Note: the PDK is modified. The flow below ran on IHP SG13G2 with a modified .lib file, in which the cells' delays, pin capacitances and power were randomly rescaled. The results are therefore not those of the original IHP SG13G2. The other PDK files (.lef, .gds, wire RC) are unchanged.

**src/rtl/bullet_controller.sv**
```systemverilog
// Player bullet position generator: launch on fire, step upward on frame ticks, retire on top exit or hit.
// All outputs registered, one-cycle latency from fire/frame_tick/hit; no backpressure, inputs sampled every clk.
module bullet_controller #(
  parameter int TICKS_PER_STEP = 2,
  parameter int STEP_SIZE      = 1,
  parameter int Y_START        = 110,
  parameter int X_OFFSET       = 3,
  parameter int MAX_X          = 126,
  parameter int COOLDOWN_TICKS = 4,
  parameter int PARK_XY        = 127
) (
  input  logic       clk,
  input  logic       resetn,
  input  logic       fire,
  input  logic       frame_tick,
  input  logic [6:0] player_x,
  input  logic       hit,
  output logic [6:0] x,
  output logic [6:0] y,
  output logic       active,
  output logic       launched
);

  localparam int TW = (TICKS_PER_STEP > 1) ? $clog2(TICKS_PER_STEP) : 1;
  localparam int CW = (COOLDOWN_TICKS > 0) ? $clog2(COOLDOWN_TICKS + 1) : 1;
  localparam logic [6:0] PARK  = 7'(PARK_XY);
  localparam logic [6:0] STEP7 = 7'(STEP_SIZE);

  typedef enum logic [1:0] {IDLE, FLYING, COOLDOWN} state_t;

  state_t          state, state_n;
  logic [TW-1:0]   tick_cnt, tick_n;
  logic [CW-1:0]   cool_cnt, cool_n;
  logic [6:0]      x_n, y_n;
  logic            active_n, launched_n;
  logic            retire;
  logic [7:0]      x_sum;
  logic [6:0]      launch_x;

  // Eight-bit sum so a ship near the right edge clamps instead of wrapping.
  assign x_sum    = {1'b0, player_x} + 8'(X_OFFSET);
  assign launch_x = (x_sum > 8'(MAX_X)) ? 7'(MAX_X) : x_sum[6:0];

  always_comb begin
    state_n    = state;
    tick_n     = tick_cnt;
    cool_n     = cool_cnt;
    x_n        = x;
    y_n        = y;
    active_n   = active;
    launched_n = 1'b0;
    retire     = 1'b0;
    case (state)
      IDLE: begin
        if (fire) begin
          state_n    = FLYING;
          active_n   = 1'b1;
          launched_n = 1'b1;
          x_n        = launch_x;
          y_n        = 7'(Y_START);
          tick_n     = '0;
        end
      end
      FLYING: begin
        if (hit) begin
          retire = 1'b1;
        end else if (frame_tick) begin
          if (tick_cnt == TW'(TICKS_PER_STEP - 1)) begin
            tick_n = '0;
            // Leaving the top edge retires rather than letting y underflow.
            if (y < STEP7) retire = 1'b1;
            else           y_n = y - STEP7;
          end else begin
            tick_n = tick_cnt + 1'b1;
          end
        end
      end
      COOLDOWN: begin
        if (frame_tick) begin
          cool_n = cool_cnt - 1'b1;
          if (cool_cnt == CW'(1)) state_n = IDLE;
        end
      end
      default: state_n = IDLE;
    endcase
    if (retire) begin
      active_n = 1'b0;
      x_n      = PARK;
      y_n      = PARK;
      if (COOLDOWN_TICKS == 0) begin
        state_n = IDLE;
      end else begin
        state_n = COOLDOWN;
        cool_n  = CW'(COOLDOWN_TICKS);
      end
    end
  end

  always_ff @(posedge clk or negedge resetn) begin
    if (!resetn) begin
      state    <= IDLE;
      tick_cnt <= '0;
      cool_cnt <= '0;
      x        <= PARK;
      y        <= PARK;
      active   <= 1'b0;
      launched <= 1'b0;
    end else begin
      state    <= state_n;
      tick_cnt <= tick_n;
      cool_cnt <= cool_n;
      x        <= x_n;
      y        <= y_n;
      active   <= active_n;
      launched <= launched_n;
    end
  end

endmodule
```
**config.mk**
```make
export PLATFORM = ihp-sg13g2
export DESIGN_NAME = bullet_controller
export DESIGN_NICKNAME = d
export VERILOG_FILES = /design/src/rtl/bullet_controller.sv
export SDC_FILE = /design/constraint.sdc
export NUM_CORES = 1
export LEC_CHECK = 0
export CAP_MARGIN = 20
export CORE_MARGIN = 25
export CORE_UTILIZATION = 50
export CTS_CLUSTER_DIAMETER = 60
export DETAILED_ROUTE_END_ITERATION = 7
export DONT_BUFFER_PORTS = 1
export LIB_FILES = /design/modified/sg13g2_stdcell_typ_1p20V_25C.lib
export PLACE_DENSITY_LB_ADDON = 0.05
export SYNTH_ARGS = -nofsm -noshare
export SYNTH_HDL_FRONTEND = slang
export SYNTH_SLANG_ARGS = --single-unit
```
**constraint.sdc**
```tcl
create_clock -name clk -period 1.5 [get_ports clk]
set_input_delay 0.3 -clock clk [delete_from_list [all_inputs] [get_ports clk]]
set_output_delay 0.3 -clock clk [all_outputs]
set_load 0.005 [all_outputs]
```
**ihp-sg13g2_excerpts/config.mk**
```make
# Excerpt of ihp-sg13g2/config.mk
# The design's config.mk overrides what is set with ?=.
export DONT_USE_CELLS += \
sg13g2_lgcp_1 \
sg13g2_sighold \
sg13g2_slgcp_1 \
sg13g2_dfrbp_2
export IO_PLACER_V ?= Metal2
export IO_PLACER_H ?= Metal3
export CORE_MARGIN ?= 17.5
export PLACE_DENSITY ?= 0.65
export MIN_ROUTING_LAYER    ?= Metal2
export MAX_ROUTING_LAYER    ?= Metal5
```
**ihp-sg13g2_excerpts/tech.lef**
```lef
# Excerpt of ihp-sg13g2/lef/sg13g2_tech.lef
LAYER Metal1
  TYPE ROUTING ;
  DIRECTION HORIZONTAL ;
  PITCH 0.42 ;
  WIDTH 0.16 ;
END Metal1
LAYER Metal2
  TYPE ROUTING ;
  DIRECTION VERTICAL ;
  PITCH 0.48 ;
  WIDTH 0.20 ;
END Metal2
LAYER Metal3
  TYPE ROUTING ;
  DIRECTION HORIZONTAL ;
  PITCH 0.42 ;
  WIDTH 0.20 ;
END Metal3
LAYER Metal4
  TYPE ROUTING ;
  DIRECTION VERTICAL ;
  PITCH 0.48 ;
  WIDTH 0.20 ;
END Metal4
LAYER Metal5
  TYPE ROUTING ;
  DIRECTION HORIZONTAL ;
  PITCH 0.42 ;
  WIDTH 0.20 ;
END Metal5
# Excerpt of ihp-sg13g2/lef/sg13g2_stdcell.lef
SITE CoreSite
  CLASS CORE ;
  SIZE 0.48 BY 3.78 ;
END CoreSite
```
**ihp-sg13g2_excerpts/setRC.tcl**
```tcl
# Excerpt of ihp-sg13g2/setRC.tcl
# Resistance in kohm and capacitance in pF, per um of wire. Final timing uses extracted values instead.
set_layer_rc -layer Metal2 -resistance 2.53519E-03 -capacitance 1.69121E-04
set_layer_rc -layer Metal3 -resistance 1.54329E-03 -capacitance 1.82832E-04
set_layer_rc -layer Metal4 -resistance 6.31424E-04 -capacitance 1.66454E-04
set_layer_rc -layer Metal5 -resistance 6.84051E-04 -capacitance 8.57431E-05
set_wire_rc -signal -resistance 2.07259E-03 -capacitance 1.73072E-04
set_wire_rc -clock -resistance 2.48603E-03 -capacitance 1.44812E-04
```
**ihp-sg13g2_excerpts/modified/cells.lib**
```liberty
/* modified .lib (not the original values) */
/* An excerpt, not the whole library; the values are the modified ones that the flow read. Cells:
   for some kinds of gate, the type with the most total area after synthesis of run 1. Some cells of
   the worst setup path after layout of run 1 are included. Delay tables are given for some arcs of
   that path, cut to the rows and columns near its slews and loads. The other tables are samples,
   cut to their first index points. Everything else is left out. */
/* /design/modified/sg13g2_stdcell_typ_1p20V_25C.lib (modified) */
library (sg13g2_stdcell_typ_1p20V_25C) {
  delay_model : table_lookup;
  capacitive_load_unit (1,pf);
  leakage_power_unit : "1pW";
  time_unit : "1ns";
  voltage_unit : "1V";
  nom_voltage : 1.2;
  power_lut_template (POWER_7x7ds1) {
    variable_1 : input_transition_time;
    variable_2 : total_output_net_capacitance;
  }
  lu_table_template (TIMING_DELAY_7x7ds1) {
    variable_1 : input_net_transition;
    variable_2 : total_output_net_capacitance;
  }
  power_lut_template (passive_POWER_7x1ds1) {
    variable_1 : input_transition_time;
  }
  cell (sg13g2_a221oi_1) {
    area : 14.5152;
    cell_leakage_power : 216.263;
    pin (Y) {
      direction : "output";
      function : "!((A1*A2)+(B1*B2)+C1)";
      timing () {
        related_pin : "A1";
        timing_sense : negative_unate;
        timing_type : combinational;
        cell_rise (TIMING_DELAY_7x7ds1) {
          index_1 ("0.0186, 0.0966");
          index_2 ("0.001, 0.0234");
          values ( \
            "0.126012, 0.362673", \
            "0.159462, 0.398604" \
          );
        }
      }
    }
    pin (A1) {
      direction : "input";
      capacitance : 0.00364886;
    }
    pin (A2) {
      direction : "input";
      capacitance : 0.00369304;
    }
    pin (B1) {
      direction : "input";
      capacitance : 0.00359717;
    }
    pin (B2) {
      direction : "input";
      capacitance : 0.00371533;
    }
    pin (C1) {
      direction : "input";
      capacitance : 0.00351276;
    }
  }
  cell (sg13g2_and2_1) {
    area : 9.072;
    cell_leakage_power : 232.561;
    pin (X) {
      direction : "output";
      function : "(A*B)";
      timing () {
        related_pin : "A";
        timing_sense : positive_unate;
        timing_type : combinational;
        cell_rise (TIMING_DELAY_7x7ds1) {
          index_1 ("0.0186, 0.0966, 0.174");
          index_2 ("0.001, 0.0234, 0.039");
          values ( \
            "0.0775681, 0.158046, 0.209178", \
            "0.11523, 0.196847, 0.24789", \
            "0.139945, 0.222528, 0.273836" \
          );
        }
      }
    }
    pin (A) {
      direction : "input";
      capacitance : 0.00203405;
    }
    pin (B) {
      direction : "input";
      capacitance : 0.0020289;
    }
  }
  cell (sg13g2_buf_8) {
    area : 23.5872;
    cell_leakage_power : 1205.28;
    pin (X) {
      direction : "output";
      function : "A";
      timing () {
        related_pin : "A";
        timing_sense : positive_unate;
        timing_type : combinational;
        cell_rise (TIMING_DELAY_7x7ds1) {
          index_1 ("0.0186, 0.0966, 0.174");
          index_2 ("0.001, 0.1872");
          values ( \
            "0.0530769, 0.122275", \
            "0.0889946, 0.15931", \
            "0.112362, 0.184543" \
          );
        }
      }
    }
    pin (A) {
      direction : "input";
      capacitance : 0.00728091;
    }
  }
  cell (sg13g2_dfrbpq_1) {
    area : 48.9888;
    cell_leakage_power : 684.091;
    pin (Q) {
      direction : "output";
      function : "IQ";
      timing () {
        related_pin : "CLK";
        timing_sense : non_unate;
        timing_type : rising_edge;
        cell_rise (TIMING_DELAY_7x7ds1) {
          index_1 ("0.0186, 0.0966");
          index_2 ("0.001, 0.0234, 0.039");
          values ( \
            "0.206332, 0.292454, 0.349631", \
            "0.255926, 0.342807, 0.400137" \
          );
        }
      }
    }
    pin (CLK) {
      direction : "input";
      capacitance : 0.00285277;
      internal_power () {
        rise_power (passive_POWER_7x1ds1) {
          index_1 ("0.0186, 0.0966");
          values ( \
            "0.0190005, 0.0183361" \
          );
        }
      }
    }
    pin (D) {
      direction : "input";
      capacitance : 0.00146221;
    }
    pin (RESET_B) {
      direction : "input";
      capacitance : 0.00523926;
    }
    ff (IQ,IQN) {
      clear : "RESET_B'";
      clocked_on : "CLK";
      next_state : "D";
    }
  }
  cell (sg13g2_inv_1) {
    area : 5.4432;
    cell_leakage_power : 127.896;
    pin (Y) {
      direction : "output";
      function : "!(A)";
      timing () {
        related_pin : "A";
        timing_sense : negative_unate;
        timing_type : combinational;
        cell_rise (TIMING_DELAY_7x7ds1) {
          index_1 ("0.0186, 0.0966");
          index_2 ("0.001, 0.0234, 0.039");
          values ( \
            "0.0281736, 0.116309, 0.175548", \
            "0.0545718, 0.174509, 0.236109" \
          );
        }
      }
      internal_power () {
        related_pin : "A";
        rise_power (POWER_7x7ds1) {
          index_1 ("0.0186, 0.0966");
          index_2 ("0.001, 0.0234, 0.039");
          values ( \
            "0.00255086, 0.00328025, 0.00327022", \
            "0.00255011, 0.00287423, 0.00300302" \
          );
        }
      }
    }
    pin (A) {
      direction : "input";
      capacitance : 0.0030395;
    }
  }
  cell (sg13g2_mux2_1) {
    area : 18.144;
    cell_leakage_power : 337.484;
    pin (X) {
      direction : "output";
      function : "(!S*A0)+(S*A1)";
      timing () {
        related_pin : "A0";
        timing_sense : positive_unate;
        timing_type : combinational;
        cell_rise (TIMING_DELAY_7x7ds1) {
          index_1 ("0.0186, 0.0966, 0.174");
          index_2 ("0.001, 0.0234");
          values ( \
            "0.0762072, 0.144328", \
            "0.110464, 0.178905", \
            "0.133775, 0.203078" \
          );
        }
      }
    }
    pin (A0) {
      direction : "input";
      capacitance : 0.00239127;
    }
    pin (A1) {
      direction : "input";
      capacitance : 0.00248076;
    }
    pin (S) {
      direction : "input";
      capacitance : 0.00434327;
    }
  }
  cell (sg13g2_nand2_1) {
    area : 7.2576;
    cell_leakage_power : 187.677;
    pin (Y) {
      direction : "output";
      function : "!(A*B)";
    }
    pin (A) {
      direction : "input";
      capacitance : 0.00256848;
    }
    pin (B) {
      direction : "input";
      capacitance : 0.00265053;
    }
  }
  cell (sg13g2_nand4_1) {
    area : 10.8864;
    pin (Y) {
      direction : "output";
      function : "!(A*B*C*D)";
      timing () {
        related_pin : "D";
        timing_sense : negative_unate;
        timing_type : combinational;
        cell_fall (TIMING_DELAY_7x7ds1) {
          index_1 ("0.0966, 0.174, 0.3294");
          index_2 ("0.001, 0.0234, 0.039");
          values ( \
            "0.107706, 0.287085, 0.408766", \
            "0.125235, 0.310302, 0.432515", \
            "0.150965, 0.350475, 0.475761" \
          );
        }
      }
    }
    pin (A) {
      direction : "input";
      capacitance : 0.00255522;
    }
    pin (B) {
      direction : "input";
      capacitance : 0.0026792;
    }
    pin (C) {
      direction : "input";
      capacitance : 0.00269587;
    }
    pin (D) {
      direction : "input";
      capacitance : 0.00266941;
    }
  }
  cell (sg13g2_nor2_1) {
    area : 7.2576;
    cell_leakage_power : 106.971;
    pin (Y) {
      direction : "output";
      function : "!(A+B)";
    }
    pin (A) {
      direction : "input";
      capacitance : 0.00334475;
    }
    pin (B) {
      direction : "input";
      capacitance : 0.00321097;
    }
  }
  cell (sg13g2_nor2b_2) {
    area : 12.7008;
    pin (Y) {
      direction : "output";
      function : "!(A+!B_N)";
      timing () {
        related_pin : "B_N";
        timing_sense : positive_unate;
        timing_type : combinational;
        cell_rise (TIMING_DELAY_7x7ds1) {
          index_1 ("0.174, 0.3294");
          index_2 ("0.001, 0.0468, 0.078");
          values ( \
            "0.201399, 0.394996, 0.522864", \
            "0.254032, 0.4499, 0.577822" \
          );
        }
      }
    }
    pin (A) {
      direction : "input";
      capacitance : 0.00623882;
    }
    pin (B_N) {
      direction : "input";
      capacitance : 0.00294852;
    }
  }
  cell (sg13g2_o21ai_1) {
    area : 9.072;
    cell_leakage_power : 241.882;
    pin (Y) {
      direction : "output";
      function : "!((A1+A2)*B1)";
      timing () {
        related_pin : "A2";
        timing_sense : negative_unate;
        timing_type : combinational;
        cell_rise (TIMING_DELAY_7x7ds1) {
          index_1 ("0.0186, 0.0966");
          index_2 ("0.0234, 0.039");
          values ( \
            "0.192564, 0.288125", \
            "0.224273, 0.320147" \
          );
        }
      }
      internal_power () {
        related_pin : "B1";
        rise_power (POWER_7x7ds1) {
          index_1 ("0.0186, 0.0966, 0.174");
          index_2 ("0.001, 0.0234, 0.039");
          values ( \
            "0.00186423, 0.00242956, 0.00242117", \
            "0.00169541, 0.00216974, 0.00221264", \
            "0.00185863, 0.00201051, 0.0021606" \
          );
        }
      }
    }
    pin (A1) {
      direction : "input";
      capacitance : 0.00273096;
    }
    pin (A2) {
      direction : "input";
      capacitance : 0.00270589;
    }
    pin (B1) {
      direction : "input";
      capacitance : 0.0025998;
    }
  }
  cell (sg13g2_or3_1) {
    area : 12.7008;
    cell_leakage_power : 132.896;
    pin (X) {
      direction : "output";
      function : "(A+B+C)";
      timing () {
        related_pin : "A";
        timing_sense : positive_unate;
        timing_type : combinational;
        cell_rise (TIMING_DELAY_7x7ds1) {
          index_1 ("0.0186, 0.0966");
          index_2 ("0.001, 0.0234");
          values ( \
            "0.0568096, 0.116333", \
            "0.092789, 0.15266" \
          );
        }
      }
    }
    pin (A) {
      direction : "input";
      capacitance : 0.00217915;
    }
    pin (B) {
      direction : "input";
      capacitance : 0.00212321;
    }
    pin (C) {
      direction : "input";
      capacitance : 0.00201859;
    }
  }
  cell (sg13g2_xnor2_1) {
    area : 14.5152;
    cell_leakage_power : 259.04;
    pin (Y) {
      direction : "output";
      function : "!(A^B)";
      timing () {
        related_pin : "A";
        timing_sense : non_unate;
        timing_type : combinational;
        cell_rise (TIMING_DELAY_7x7ds1) {
          index_1 ("0.0186, 0.0966");
          index_2 ("0.001, 0.0234");
          values ( \
            "0.0636434, 0.218106", \
            "0.0958672, 0.255742" \
          );
        }
      }
    }
    pin (A) {
      direction : "input";
      capacitance : 0.00550935;
    }
    pin (B) {
      direction : "input";
      capacitance : 0.00498654;
    }
  }
}
```
(results with the modified .lib)
After elaboration in Yosys (flattened, before gate mapping)

Index checks and enable logic that the tools add are counted.

Muxes and demuxes: 34
Magnitude comparators: 2
Reduce and logical (&&, ||, !) cells: 12
Equal/unequal tests: 14
$add $sub $neg: 4

Operators with widths:

| operator              | count |
|---|---|
| $mux W7               | 10 |
| $ne A3 B3 Y1 const B  | 7 |
| $mux W1               | 14 |
| $pmux W7 S2           | 1 |
| $reduce_bool A2 Y1    | 5 |
| $mux W3               | 3 |
| $add A7 B2 Y8 const B | 1 |
| $gt A8 B7 Y1 const B  | 1 |
| $mux W2               | 4 |
| $ne A2 B2 Y1 const B  | 4 |
| $reduce_and A4 Y1     | 2 |
| $lt A7 B1 Y1 const B  | 1 |
| $sub A7 B1 Y7 const B | 1 |
| $pmux W2 S3           | 1 |
| $reduce_and A6 Y1     | 1 |
| $reduce_and A2 Y1     | 2 |
| $eq A3 B1 Y1 const B  | 1 |
| $reduce_bool A3 Y1    | 1 |
| $sub A3 B1 Y3 const B | 1 |
| $eq A2 B1 Y1 const B  | 1 |
| $eq A2 B2 Y1 const B  | 1 |
| $logic_not A2 Y1      | 1 |
| $pmux W1 S2           | 1 |
| $add A1 B1 Y1 const B | 1 |

Input port bits: 12
Output and inout bits: 16
Register bits after elaboration: 22
Logic and storage cells: 73

Longest topological paths before layout

Gate-level depths: netlist of run 1.

Depth after elaboration: 8
Gate-level depth with buffers: 5
Mapped depth without buffers: 5

Worst setup path before layout of run 1

Ideal clock, no wire load.

Path type: reg2reg
Start: register state[0]
End: register y[4]
Path slack: 0.305 ns
Required time: 1.339 ns
Path buffers: 0
Stages on the path, launching flop included: 5
Period minus slack after synthesis: 1.195 ns
Library setup time: 0.161 ns
Arrival time: 1.034 ns
Path through: dfrbpq_1 nor2b_1 a221oi_1 nor2b_1 o21ai_1

Longest elaborated chain between the ends: 4
Elaborated cells on any way between the ends: 12
Those cells by class: eq/ne: 6; mux: 3; reduce/logical: 3

RTL lines:

| what                                                         | line | text |
|---|---|---|
| start, declared                                              | 31   | `state_t state, state_n;` |
| start signal, assigned                                       | 109  | `state <= state_n;` |
| $eq A2 B1 Y1                                                 | 53   | `case (state)` |
| $mux W1                                                      | 53   |  |
| $ne A3 B3 Y1 (no line) or $reduce_bool A3 Y1 (tied branches) | -    |  |
| $reduce_and A6 Y1 (no line)                                  | -    |  |
| end signal, assigned                                         | 113  | `y <= y_n;` |
| end, declared                                                | 19   | `output logic [6:0] y,` |

Several ways; a longest one is shown, not always the timed one.
A chain may end at the register's enable or synchronous reset.

Worst setup path in the final report of run 1

Start: register state[0]
End: register x[6]

Longest elaborated chain between the ends: 4
Elaborated cells on any way between the ends: 7
Those cells by class: eq/ne: 1; mux: 2; reduce/logical: 4

RTL lines:

| what                         | line | text |
|---|---|---|
| $eq A2 B1 Y1                 | 53   |  |
| $mux W1                      | 53   |  |
| $reduce_bool A2 Y1 (no line) | -    |  |
| $reduce_and A2 Y1 (no line)  | -    |  |
| end signal, assigned         | 112  | `x <= x_n;` |
| end, declared                | 18   | `output logic [6:0] x,` |

Several ways; a longest one is shown, not always the timed one.

The excerpt's cells in the synthesized netlist of run 1

Instances and area:

| cell type                     | count | total area (µm²) |
|---|---|---|
| dfrbpq_1                      | 22    | 1,077.8 |
| o21ai_1                       | 24    | 217.7 |
| inv_1                         | 20    | 108.9 |
| nand2_1                       | 11    | 79.8 |
| xnor2_1                       | 5     | 72.6 |
| nand4_1                       | 6     | 65.3 |
| or3_1                         | 5     | 63.5 |
| a221oi_1                      | 3     | 43.5 |
| nor2_1                        | 6     | 43.5 |
| mux2_1                        | 2     | 36.3 |
| and2_1                        | 3     | 27.2 |
| nor2b_2                       | 2     | 25.4 |
| buf_8                         | 1     | 23.6 |
| types not in the excerpt (16) | 30    | 313.9 |
| total                         | 140   | 2,199.0 |

Worst setup path after layout of run 1, arc by arc

Loads are pin plus wire capacitance. Wire resistance can move a delay away from a plain table lookup.

Path type: reg2reg
Clock arrival at the launching flip-flop: 0.1903 ns

Arcs:

| cell type | timing arc | edge in and out | wire delay to the input (ns) | slew at the input (ns) | fanout | load capacitance (pF) | cell delay (ns) |
|---|---|---|---|---|---|---|---|
| dfrbpq_1  | CLK->Q     | rise->rise      | 0.0000                       | 0.0644                 | 7      | 0.0312                | 0.3506 |
| nor2b_2   | B_N->Y     | rise->rise      | 0.0001                       | 0.1744                 | 5      | 0.0196                | 0.2799 |
| nand4_1   | D->Y       | rise->fall      | 0.0001                       | 0.1574                 | 1      | 0.0038                | 0.1442 |
| o21ai_1   | A2->Y      | fall->rise      | 0.0000                       | 0.0884                 | 7      | 0.0370                | 0.3041 |
| o21ai_1   | A2->Y      | rise->fall      | 0.0007                       | 0.3429                 | 1      | 0.0030                | 0.0933 |

Arrival time: 1.3633 ns
Required time: 1.5292 ns
Path slack: 0.1659 ns

(results with the modified .lib)
==> summary.txt, run 1 <==
Synth
  – Cell area after synthesis: 2200 sq um
  – Flops & latches, synth: 22
  – Synth area leader: dfrbpq_1
  – Cells after Synth: 140
  – Unique masters post-synth: 29
  – Simple-Gate Fraction of Synth Area: 0.224
  – Largest family of logic cells by synthesized area: simple AND/OR/NAND/NOR gates
  – Yosys warns: 1
  – Most used DFF post-synth: dfrbpq_1
  – Syn_nets: around 150
  – Sequential area share after synthesis: 0.490
  – Post-synth top area share: 0.490
  – Mux cell area share after synthesis: 0.0165
  – Xor/xnor share of the synthesized area: 0.0462
  – Compound-Gate Fraction of Synth Area: 0.149
  – Avg Inst Size Synth: roughly 16 sq um
  – Top cells by area, synth: dfrbpq_1, o21ai_1, inv_1
  – Most frequent cell after synthesis: o21ai_1
  – Post-synth top cells: o21ai_1, dfrbpq_1, inv_1, nand2_1

Floorplan
  – Boundary pin count: 28
  – Row cnt: 17
  – Tapcells: 0
  – Die span in y: 116 um
  – Core ar.: 4230 sq um
  – Die Width: 116 um
  – Initial core utilization: 0.520
  – Die area: ~14000 sq um

Routing
  – Drt initial violations: 52
  – WL/cell: around 27 um
  – DR vias/cell: 6.50
  – Total Wirelength: around 4000 um
  – TritonRoute pass-1 iters: 4
  – # DRC: 0
  – Final ANT Viol Nets: 0
  – Vias: about 960

Critical path
  – CP startpoint kind: register
  – Crit end category: register
  – CP Max Fanout: 7
  – Crit path arrival time: roughly 1400 ps
  – Worst endpoint required time: 1530 ps
  – Critical path class: register to register

Power
  – Clk pwr share: 0.081
  – Pint: ~2100 uW
  – Power per cell area: 1140 nW/um^2
  – Switching power: 436 uW
  – Max IR drop VDD: ~7.5 mV
  – Total power: 2560 uW
  – Flop pwr share: 0.741
  – Net Sw Frac: 0.170
  – Lkg Pwr: 0.209 uW
  – Logic pwr share: 0.178

Run status
  – Status: finished clean

Clock tree
  – Post_cts resized: 0
  – Clock sink count: 22
  – Root Buffer: buf_2
  – Clock buffer depth: 2
  – H-tree levels: 2
  – TritonCTS clock tree: done
  – CTS clk-pin slew, worst paths: 60 ps
  – Number of buffers added for setup after CTS: 0
  – Num CTS Buffers: 5
  – Hold Buf Count CTS: 0
  – Worst-Skew Late Latency: roughly 190 ps

Global route
  – Initial antenna violation count: 0
  – Largest net degree at the start of global routing: 23
  – Congestion Overflow GR: 0
  – Vias in the first global route: 978
  – Tot GR Track Use: 0.0427
  – First-pass GRT wire length: 6300 um

STA
  – FMAX: 750 MHz
  – Max-fanout violation count: 0
  – Worst-case hold slack: 231 ps
  – Post-Route Skew: 6.00 ps
  – Minimum clock period: 1330 ps
  – Final hold violation count: 0
  – Slew Limit Headroom: 0.863
  – Fin crit share: 0.889
  – Post-route setup TNS: 0 ps
  – RSZ-0062 raised after global routing: no
  – Setup violations, final: 0
  – Max Transition Viols Final: 0
  – Worst-margin pin slew: 343 ps

Run
  – MaxCap Viol Count: 0

Final layout
  – Storage cell area: between 1000 and 1500 sq um
  – Area grow syn2layout: 2.15%
  – Multi-input combinational cell area: roughly 960 sq um
  – Layout cell share with drive strength beyond 1: 0.0676
  – Final nets: 160
  – Finished Cell Area: 2250 sq um
  – Final-layout fill cell count: 248
  – Ant diodes: 0

Min path
  – HP Class: input port to async pin

Placed design
  – Placed Area: 2190 sq um
  – Hpwl dp: approximately 3100 um
  – RePlAce Congestion: 0.474
  – Port Buf Inserts: 0
metrics by stage:
| step | worst slack, ps | instances | util |
|---|---|---|---|
| after detailed placement | 196 | 141 | 0.518 |
| after global routing | 71.9 | 148 | 0.532 |
| after global placement | 218 | 141 | 0.518 |
| after CTS | 170 | 148 | 0.532 |
| after floorplan | 305 | 140 | - |
| final | 166 | 148 | 0.532 |
metal layers:
metal | global-route usage | wire (um) | up-vias
Metal5 | 0 | 0 | -
Metal4 | 0 | 65 | 0
Metal3 | 0.0668 | 1800 | 17
Metal2 | 0.109 | 2140 | 437
Metal1 | - | - | 508
critical path, cell delays in order, from the launching register on:
cell and delay [ps]:
dfrbpq_1 350, nor2b_2 280, nand4_1 140, o21ai_1 300, o21ai_1 90
worst paths after layout:
kind | from | end | slack [ps] | depth (start not counted)
max | state[0] | x[6] | 170 | 4
min | resetn | state[1] | 230 | 0
max reg2reg | state[0] | x[6] | 170 | 4
min reg2reg | y[5] | y[6] | 410 | 2
max in group asynchronous | resetn | active | 1240 | 0
min in group clk | player_x[6] | x[6] | 250 | 2
area by class of cell:
| class | instances | share of cell area |
|---|---|---|
| Clock buffer | 5 | 0.0202 |
| Timing Repair Buffer | 5 | 0.0162 |
| Multi-Input combinational cell | 93 | 0.427 |
| Sequential cell | 22 | 0.480 |
| Inverter | 21 | 0.0517 |
| Clock inverter | 2 | 0.00485 |
flip-flops by register name, summed over array words and instances (netlist names):
name	flops
x	7
active	1
tick_cnt	1
launched	1
cool_cnt	3
y	7
state	2
cell usage in the layout (no fill, tap or decap):
cell type   n
nor2_1      6
nand2b_1    2
nand3_1     4
nor4_1      1
nand3b_1    1
nor2b_1     2
or3_1       5
and2_1      3
and4_1      1
a22oi_1     1
nand2_1    11
xnor2_1     5
a21o_1      3
nand4_1     6
xor2_1      2
buf_2       5
o21ai_1    24
dfrbpq_1   22
inv_2       1
or2_1       1
nand2_2     1
nor3_1      4
nor4_2      1
buf_1       5
a221oi_1    3
nor2b_2     2
inv_1      22
a21oi_1     2
mux2_1      2
power groups by stage:
stage | Combinational, uW | Sequential, uW | Clock (uW)
after floorplan | 369 | 1910 | 0
after global placement | 455 | 1920 | 0
after detailed placement | 465 | 1920 | 0
after CTS | 469 | 1900 | 214
after global routing | 522 | 1910 | 236
final | 456 | 1900 | 208
cells by family after synthesis:
group                     after synthesis
xor gates and xnor gates                7
and+or+nand+nor                        51
buffers and inverters                  25
AOI/OAI and AO/OA                      33
muxes                                   2
DFF                                    22
Power figures use the tool's default switching activity.
==> inputs of run 2 (changes only) <==
--- a/config.mk
+++ b/config.mk
@@ -6,8 +6,11 @@
 export NUM_CORES = 1
 export LEC_CHECK = 0
 export CAP_MARGIN = 20
+export CELL_PAD_IN_SITES_DETAIL_PLACEMENT = 1
+export CELL_PAD_IN_SITES_GLOBAL_PLACEMENT = 2
+export CORE_ASPECT_RATIO = 0.7
 export CORE_MARGIN = 25
-export CORE_UTILIZATION = 50
+export CORE_UTILIZATION = 39
 export CTS_CLUSTER_DIAMETER = 60
 export DETAILED_ROUTE_END_ITERATION = 7
 export DONT_BUFFER_PORTS = 1
(results with the modified .lib)
==> summary.txt, run 2 (synthesis gave the netlist of run 1 again) <==
Run
  – MaxCap Viol Count: 0 (unchanged)

Clock tree
  – Clock buffer depth: 2 (unchanged)
  – Clock sink count: 22 (unchanged)
  – Num CTS Buffers: 5 (unchanged)
  – TritonCTS clock tree: done
  – Worst-Skew Late Latency: 180 ps (about the same)
  – Root Buffer: buf_4
  – CTS clk-pin slew, worst paths: 40 ps (-20 ps)
  – Hold Buf Count CTS: 0 (unchanged)
  – H-tree levels: 2 (unchanged)

Critical path
  – Crit end category: register
  – Critical path class: register to register
  – CP startpoint kind: register
  – Worst endpoint required time: 1530 ps (about the same)
  – Crit path arrival time: 1360 ps (about the same)
  – R2R cell count: 5 (+1)
  – CP Max Fanout: 7 (unchanged)

Final layout
  – Multi-input combinational cell area: 971 sq um (+1.1%)
  – Final nets: 163 (+1.9%)
  – Commonest non-fill, non-tap cell in the layout: o21ai_1
  – Area grow syn2layout: 5.03%
  – Ant diodes: 0 (unchanged)
  – Biggest regs: x x7, y x7, cool_cnt x3
  – Layout cell share with drive strength beyond 1: 0.0861 (+0.0185)
  – Final-layout fill cell count: 388 (+56%)
  – Layout Cells excl Fill: 151 (+2.0%)
  – Storage cell area: 1080 sq um (unchanged)
  – Commonest non-fill, non-tap cells in the layout: o21ai_1, inv_1, dfrbpq_1, nand2_1
  – Utilization after layout: 0.428 (-0.104)

STA
  – Final WS setup: 172 ps (+5.77 ps)
  – Minimum clock period: 1330 ps (-5.77 ps)
  – Setup violations, final: 0 (unchanged)
  – Fin crit share: 0.886 (-0.00385)
  – FMAX: 753 MHz (+0.43%)
  – Slew Limit Headroom: 0.891 (+0.0273)
  – Worst-margin pin slew: 274 ps (-68.5 ps)
  – Max Transition Viols Final: 0 (unchanged)
  – RSZ-0062 raised after global routing: no
  – Post-route setup TNS: 0 ps (unchanged)
  – Post-Route Skew: 2.83 ps (-3.17 ps)
  – Final hold violation count: 0 (unchanged)
  – Max-fanout violation count: 0 (unchanged)

Power
  – Max IR drop VDD: 6.56 mV (-13%)
  – Power per cell area: 1150 nW/um^2 (+1.3%)
  – Lkg Pwr: 0.299 uW (+43%)

Floorplan
  – Row cnt: 16 (-1)
  – Die Width: 140 um (+20%)
  – Die span in y: 113 um (-3.0%)
  – Initial core utilization: 0.407 (-0.113)
  – Core ar.: 5400 sq um (+28%)
  – Tapcells: 0 (unchanged)
  – Boundary pin count: 28 (unchanged)
  – Die area: 15800 sq um (+17%)

Routing
  – WL Metal3: 2290 um (+28%)
  – Wire length on Metal4: 45 um (-31%)
  – WL/cell: 30.0 um (+11%)
  – Total Wirelength: 4520 um (+13%)
  – Vias: 976 (+1.5%)
  – DR vias/cell: 6.46 (-0.56%)
  – WL Metal2: 2160 um (+1.1%)
  – Final ANT Viol Nets: 0 (unchanged)
  – Drt initial violations: 33 (-37%)
  – Max layer used: Metal5
  – # DRC: 0 (unchanged)
  – TritonRoute pass-1 iters: 4 (unchanged)

Global route
  – Largest net degree at the start of global routing: 23 (unchanged)
  – Congestion Overflow GR: 0 (unchanged)
  – Initial antenna violation count: 0 (unchanged)
  – First-pass GRT wire length: 6880 um (+9.1%)
  – Tot GR Track Use: 0.0399 (-0.00279)
  – Vias in the first global route: 1061 (+8.5%)

Placed design
  – Setup WS pre-CTS: 152 ps (-44.1 ps)
  – Hpwl dp: 3550 um (+14%)
  – Port Buf Inserts: 0 (unchanged)
  – RePlAce Congestion: 0.484 (+2.2%)
  – Cells after DPL: 142 (+0.71%)

Min path
  – HP Class: input port to async pin

Run status
  – Status: finished clean
[run 2: path summary, 6_finish.rpt]
path / startpoint / end / slack (ps)
worst max-delay path: state[0] / tick_cnt / 170
worst min-delay path: resetn / y[4] / 250
worst max register to register: state[0] / tick_cnt / 170
worst min register to register: y[3] / y[3] / 390
max in group asynchronous: resetn / cool_cnt[0] / 1220
min in group clk: player_x[6] / x[6] / 260
[run 2: where the power goes]
part           internal, uW  total, uW  switching (uW)
combinational           243        487             243
sequential             1820       1910            85.3
clock                   143        273             129
total                  2210       2670             458
[run 2: layout make-up]
type / instances / share of cell area
Sequential cell: 22 / 0.467
Clock buffer: 5 / 0.0314
Multi-Input combinational cell: 93 / 0.420
Clock inverter: 2 / 0.00471
Timing Repair Buffer: 8 / 0.0267
Inverter: 21 / 0.0503
[run 2: per-layer routing]
layer / GRT usage / up-vias
Metal3: 0.0751 / 12
Metal1: - / 515
Metal4: 0 / 2
Metal5: 0 / -
Metal2: 0.0856 / 447
[run 2: worst max-delay path, cell delays in order (launching register included)]
cell and delay (ps):
dfrbpq_1 350, nor2b_2 300, nor2b_2 210, buf_2 110, a21oi_1 90, mux2_1 130
[run 2: through the flow]
| step | instance area, sq um | total power, uW | hold slack (ps) |
|---|---|---|---|
| global placement | 2200 | 2400 | 367 |
| floorplan | 2200 | 2280 | 347 |
| CTS | 2280 | 2680 | 250 |
| detailed placement | 2200 | 2400 | 375 |
| finish | 2310 | 2670 | 246 |
| global route | 2310 | 2790 | 243 |
[run 2: repair_timing]
action | in CTS | in global routing
setup buffers | 0 | 2
endpoints found under the setup margin | 0 | 3
gates resized for setup | 0 | 1
endpoints found under the hold margin | 0 | 0
==> inputs of run 3 (changes only) <==
--- a/config.mk
+++ b/config.mk
@@ -8,9 +8,8 @@
 export CAP_MARGIN = 20
 export CELL_PAD_IN_SITES_DETAIL_PLACEMENT = 1
 export CELL_PAD_IN_SITES_GLOBAL_PLACEMENT = 2
-export CORE_ASPECT_RATIO = 0.7
 export CORE_MARGIN = 25
-export CORE_UTILIZATION = 39
+export CORE_UTILIZATION = 42
 export CTS_CLUSTER_DIAMETER = 60
 export DETAILED_ROUTE_END_ITERATION = 7
 export DONT_BUFFER_PORTS = 1
==> constraint.sdc (replaced) <==
create_clock -name clk -period 1.55 [get_ports clk]
set_input_delay 0.31 -clock clk [delete_from_list [all_inputs] [get_ports clk]]
set_output_delay 0.31 -clock clk [all_outputs]
set_load 0.005 [all_outputs]
(results with the modified .lib)
==> summary.txt, run 3 (synthesis gave the netlist of run 1 again) <==
Placed design
  – Cells after DPL: 141 (-0.70%)
  – RePlAce Congestion: 0.478 (-1.3%)
  – Hpwl dp: 3410 um (-3.8%)
  – Port Buf Inserts: 0 (unchanged)

Routing
  – Vias: 965 (-1.1%)
  – Final ANT Viol Nets: 0 (unchanged)
  – Total Wirelength: 4300 um (-4.9%)
  – # DRC: 0 (unchanged)
  – TritonRoute pass-1 iters: 4 (unchanged)
  – Drt initial violations: 52 (+58%)
  – WL/cell: 29.1 um (-3.0%)
  – DR vias/cell: 6.52 (+0.88%)

Final layout
  – Biggest regs: x x7, y x7, cool_cnt x3
  – Area grow syn2layout: 3.38%
  – Final nets: 160 (-1.8%)
  – Ant diodes: 0 (unchanged)
  – Commonest non-fill, non-tap cells in the layout: o21ai_1, inv_1, dfrbpq_1, nand2_1
  – Final-layout fill cell count: 344 (-11%)
  – Layout Cells excl Fill: 148 (-2.0%)
  – Commonest non-fill, non-tap cell in the layout: o21ai_1
  – Layout cell share with drive strength beyond 1: 0.0676 (-0.0185)

Clock tree
  – Post_cts resized: 0 (unchanged)
  – Num CTS Buffers: 5 (unchanged)
  – H-tree levels: 2 (unchanged)
  – Root Buffer: buf_4
  – Worst-Skew Late Latency: 180 ps (about the same)
  – Clock sink count: 22 (unchanged)
  – Number of buffers added for setup after CTS: 0 (unchanged)
  – Hold Buf Count CTS: 0 (unchanged)
  – Clock buffer depth: 2 (unchanged)
  – CTS clk-pin slew, worst paths: 50 ps (about the same)
  – TritonCTS clock tree: done

Global route
  – First-pass GRT wire length: 6790 um (-1.3%)
  – Congestion Overflow GR: 0 (unchanged)
  – Vias in the first global route: 1025 (-3.4%)
  – Largest net degree at the start of global routing: 23 (unchanged)
  – Initial antenna violation count: 0 (unchanged)
  – Tot GR Track Use: 0.0426 (+0.00261)

STA
  – Worst-margin pin slew: 307 ps (+32.5 ps)
  – Slew Limit Headroom: 0.878 (-0.0130)
  – Post-route setup TNS: 0 ps (unchanged)
  – Post-Route Skew: 6.49 ps (+3.66 ps)
  – Max-fanout violation count: 0 (unchanged)
  – RSZ-0062 raised after global routing: no
  – Final hold violation count: 0 (unchanged)
  – Max Transition Viols Final: 0 (unchanged)
  – Setup violations, final: 0 (unchanged)
  – Fin crit share: 0.888 (+0.00252)
  – Minimum clock period: 1380 ps (+48.2 ps)
  – FMAX: 726 MHz (-3.5%)

Floorplan
  – Tapcells: 0 (unchanged)
  – Die span in y: 122 um (+8.5%)
  – Row cnt: 18 (+2)
  – Core ar.: 4870 sq um (-9.9%)
  – Boundary pin count: 28 (unchanged)
  – Die Width: 122 um (-12%)
  – Die area: 15000 sq um (-5.0%)
  – Initial core utilization: 0.452 (+0.0446)

Critical path
  – CP startpoint kind: register
  – Worst endpoint required time: 1560 ps (+30 ps)
  – Crit end category: register
  – R2R Path Start: state[0]
  – End of the worst register-to-register path: y[5]
  – CP Max Fanout: 7 (unchanged)
  – Crit path arrival time: 1390 ps (+30 ps)
  – Critical path class: register to register
  – R2R cell count: 4 (-1)
  – R2R Setup Slk: 170 ps (about the same)

Min path
  – HP Class: input port to async pin

Power
  – Logic pwr share: 0.175 (-0.007)
  – Pint: 2130 uW (-3.7%)
  – Net Sw Frac: 0.173 (+0.000767)
  – Clk pwr share: 0.106 (+0.004)
  – Lkg Pwr: 0.250 uW (-16%)
  – Power per cell area: 1130 nW/um^2 (-2.1%)
  – Max IR drop VDD: 14.1 mV (+110%)
  – Flop pwr share: 0.719 (+0.004)
  – Switching power: 443 uW (-3.2%)

Run
  – MaxCap Viol Count: 0 (unchanged)

Run status
  – Status: finished clean
==> run 3: worst max path at each step <==
stage	startpoint	endpoint
final	state[0]	y[5]
after global routing	state[0]	x[4]
after CTS	state[0]	tick_cnt
after detailed placement	state[0]	tick_cnt
after global placement	state[0]	tick_cnt
after floorplan	hit	y[4]
==> run 3: per-layer routing <==
metal | up-vias | global-route usage | routed length, um
Metal1 | 509 | - | -
Metal2 | 448 | 0.107 | 2330
Metal3 | 8 | 0.0675 | 1960
Metal4 | 0 | 0 | 11
Metal5 | - | 0 | 0
==> run 3: critical path, cell delays in order, from the launching register on <==
cell and delay, ps:
dfrbpq_1 350, nor2b_2 290, nor2b_2 320, a221oi_1 150, o21ai_1 100
==> run 3: layout make-up <==
class                           instances  area [sq um]  share of cell area
Sequential cell                        22          1080               0.474
Multi-Input combinational cell         93           960               0.422
Inverter                               21           116              0.0511
Clock buffer                            5          72.6              0.0319
Timing Repair Buffer                    5          36.3              0.0160
Clock inverter                          2          10.9             0.00479
==> run 3: power by group through the flow <==
stage | clock, uW | sequential (uW) | combinational (uW)
2_1_floorplan | 0 | 1840 | 357
3_3_place_gp | 0 | 1860 | 444
3_5_place_dp | 0 | 1860 | 460
4_1_cts | 273 | 1850 | 463
5_1_grt | 301 | 1860 | 509
6_report | 271 | 1850 | 450
==> run 3: per-stage QoR <==
stage	util	area, sq um	setup WS (ps)	total power, uW	hold WS (ps)
after floorplan	-	2200	355	2200	347
after global placement	0.450	2190	235	2310	370
after CTS	0.467	2270	187	2590	261
final	0.467	2270	174	2570	254
after global routing	0.467	2270	86.3	2670	246
after detailed placement	0.450	2190	201	2320	384
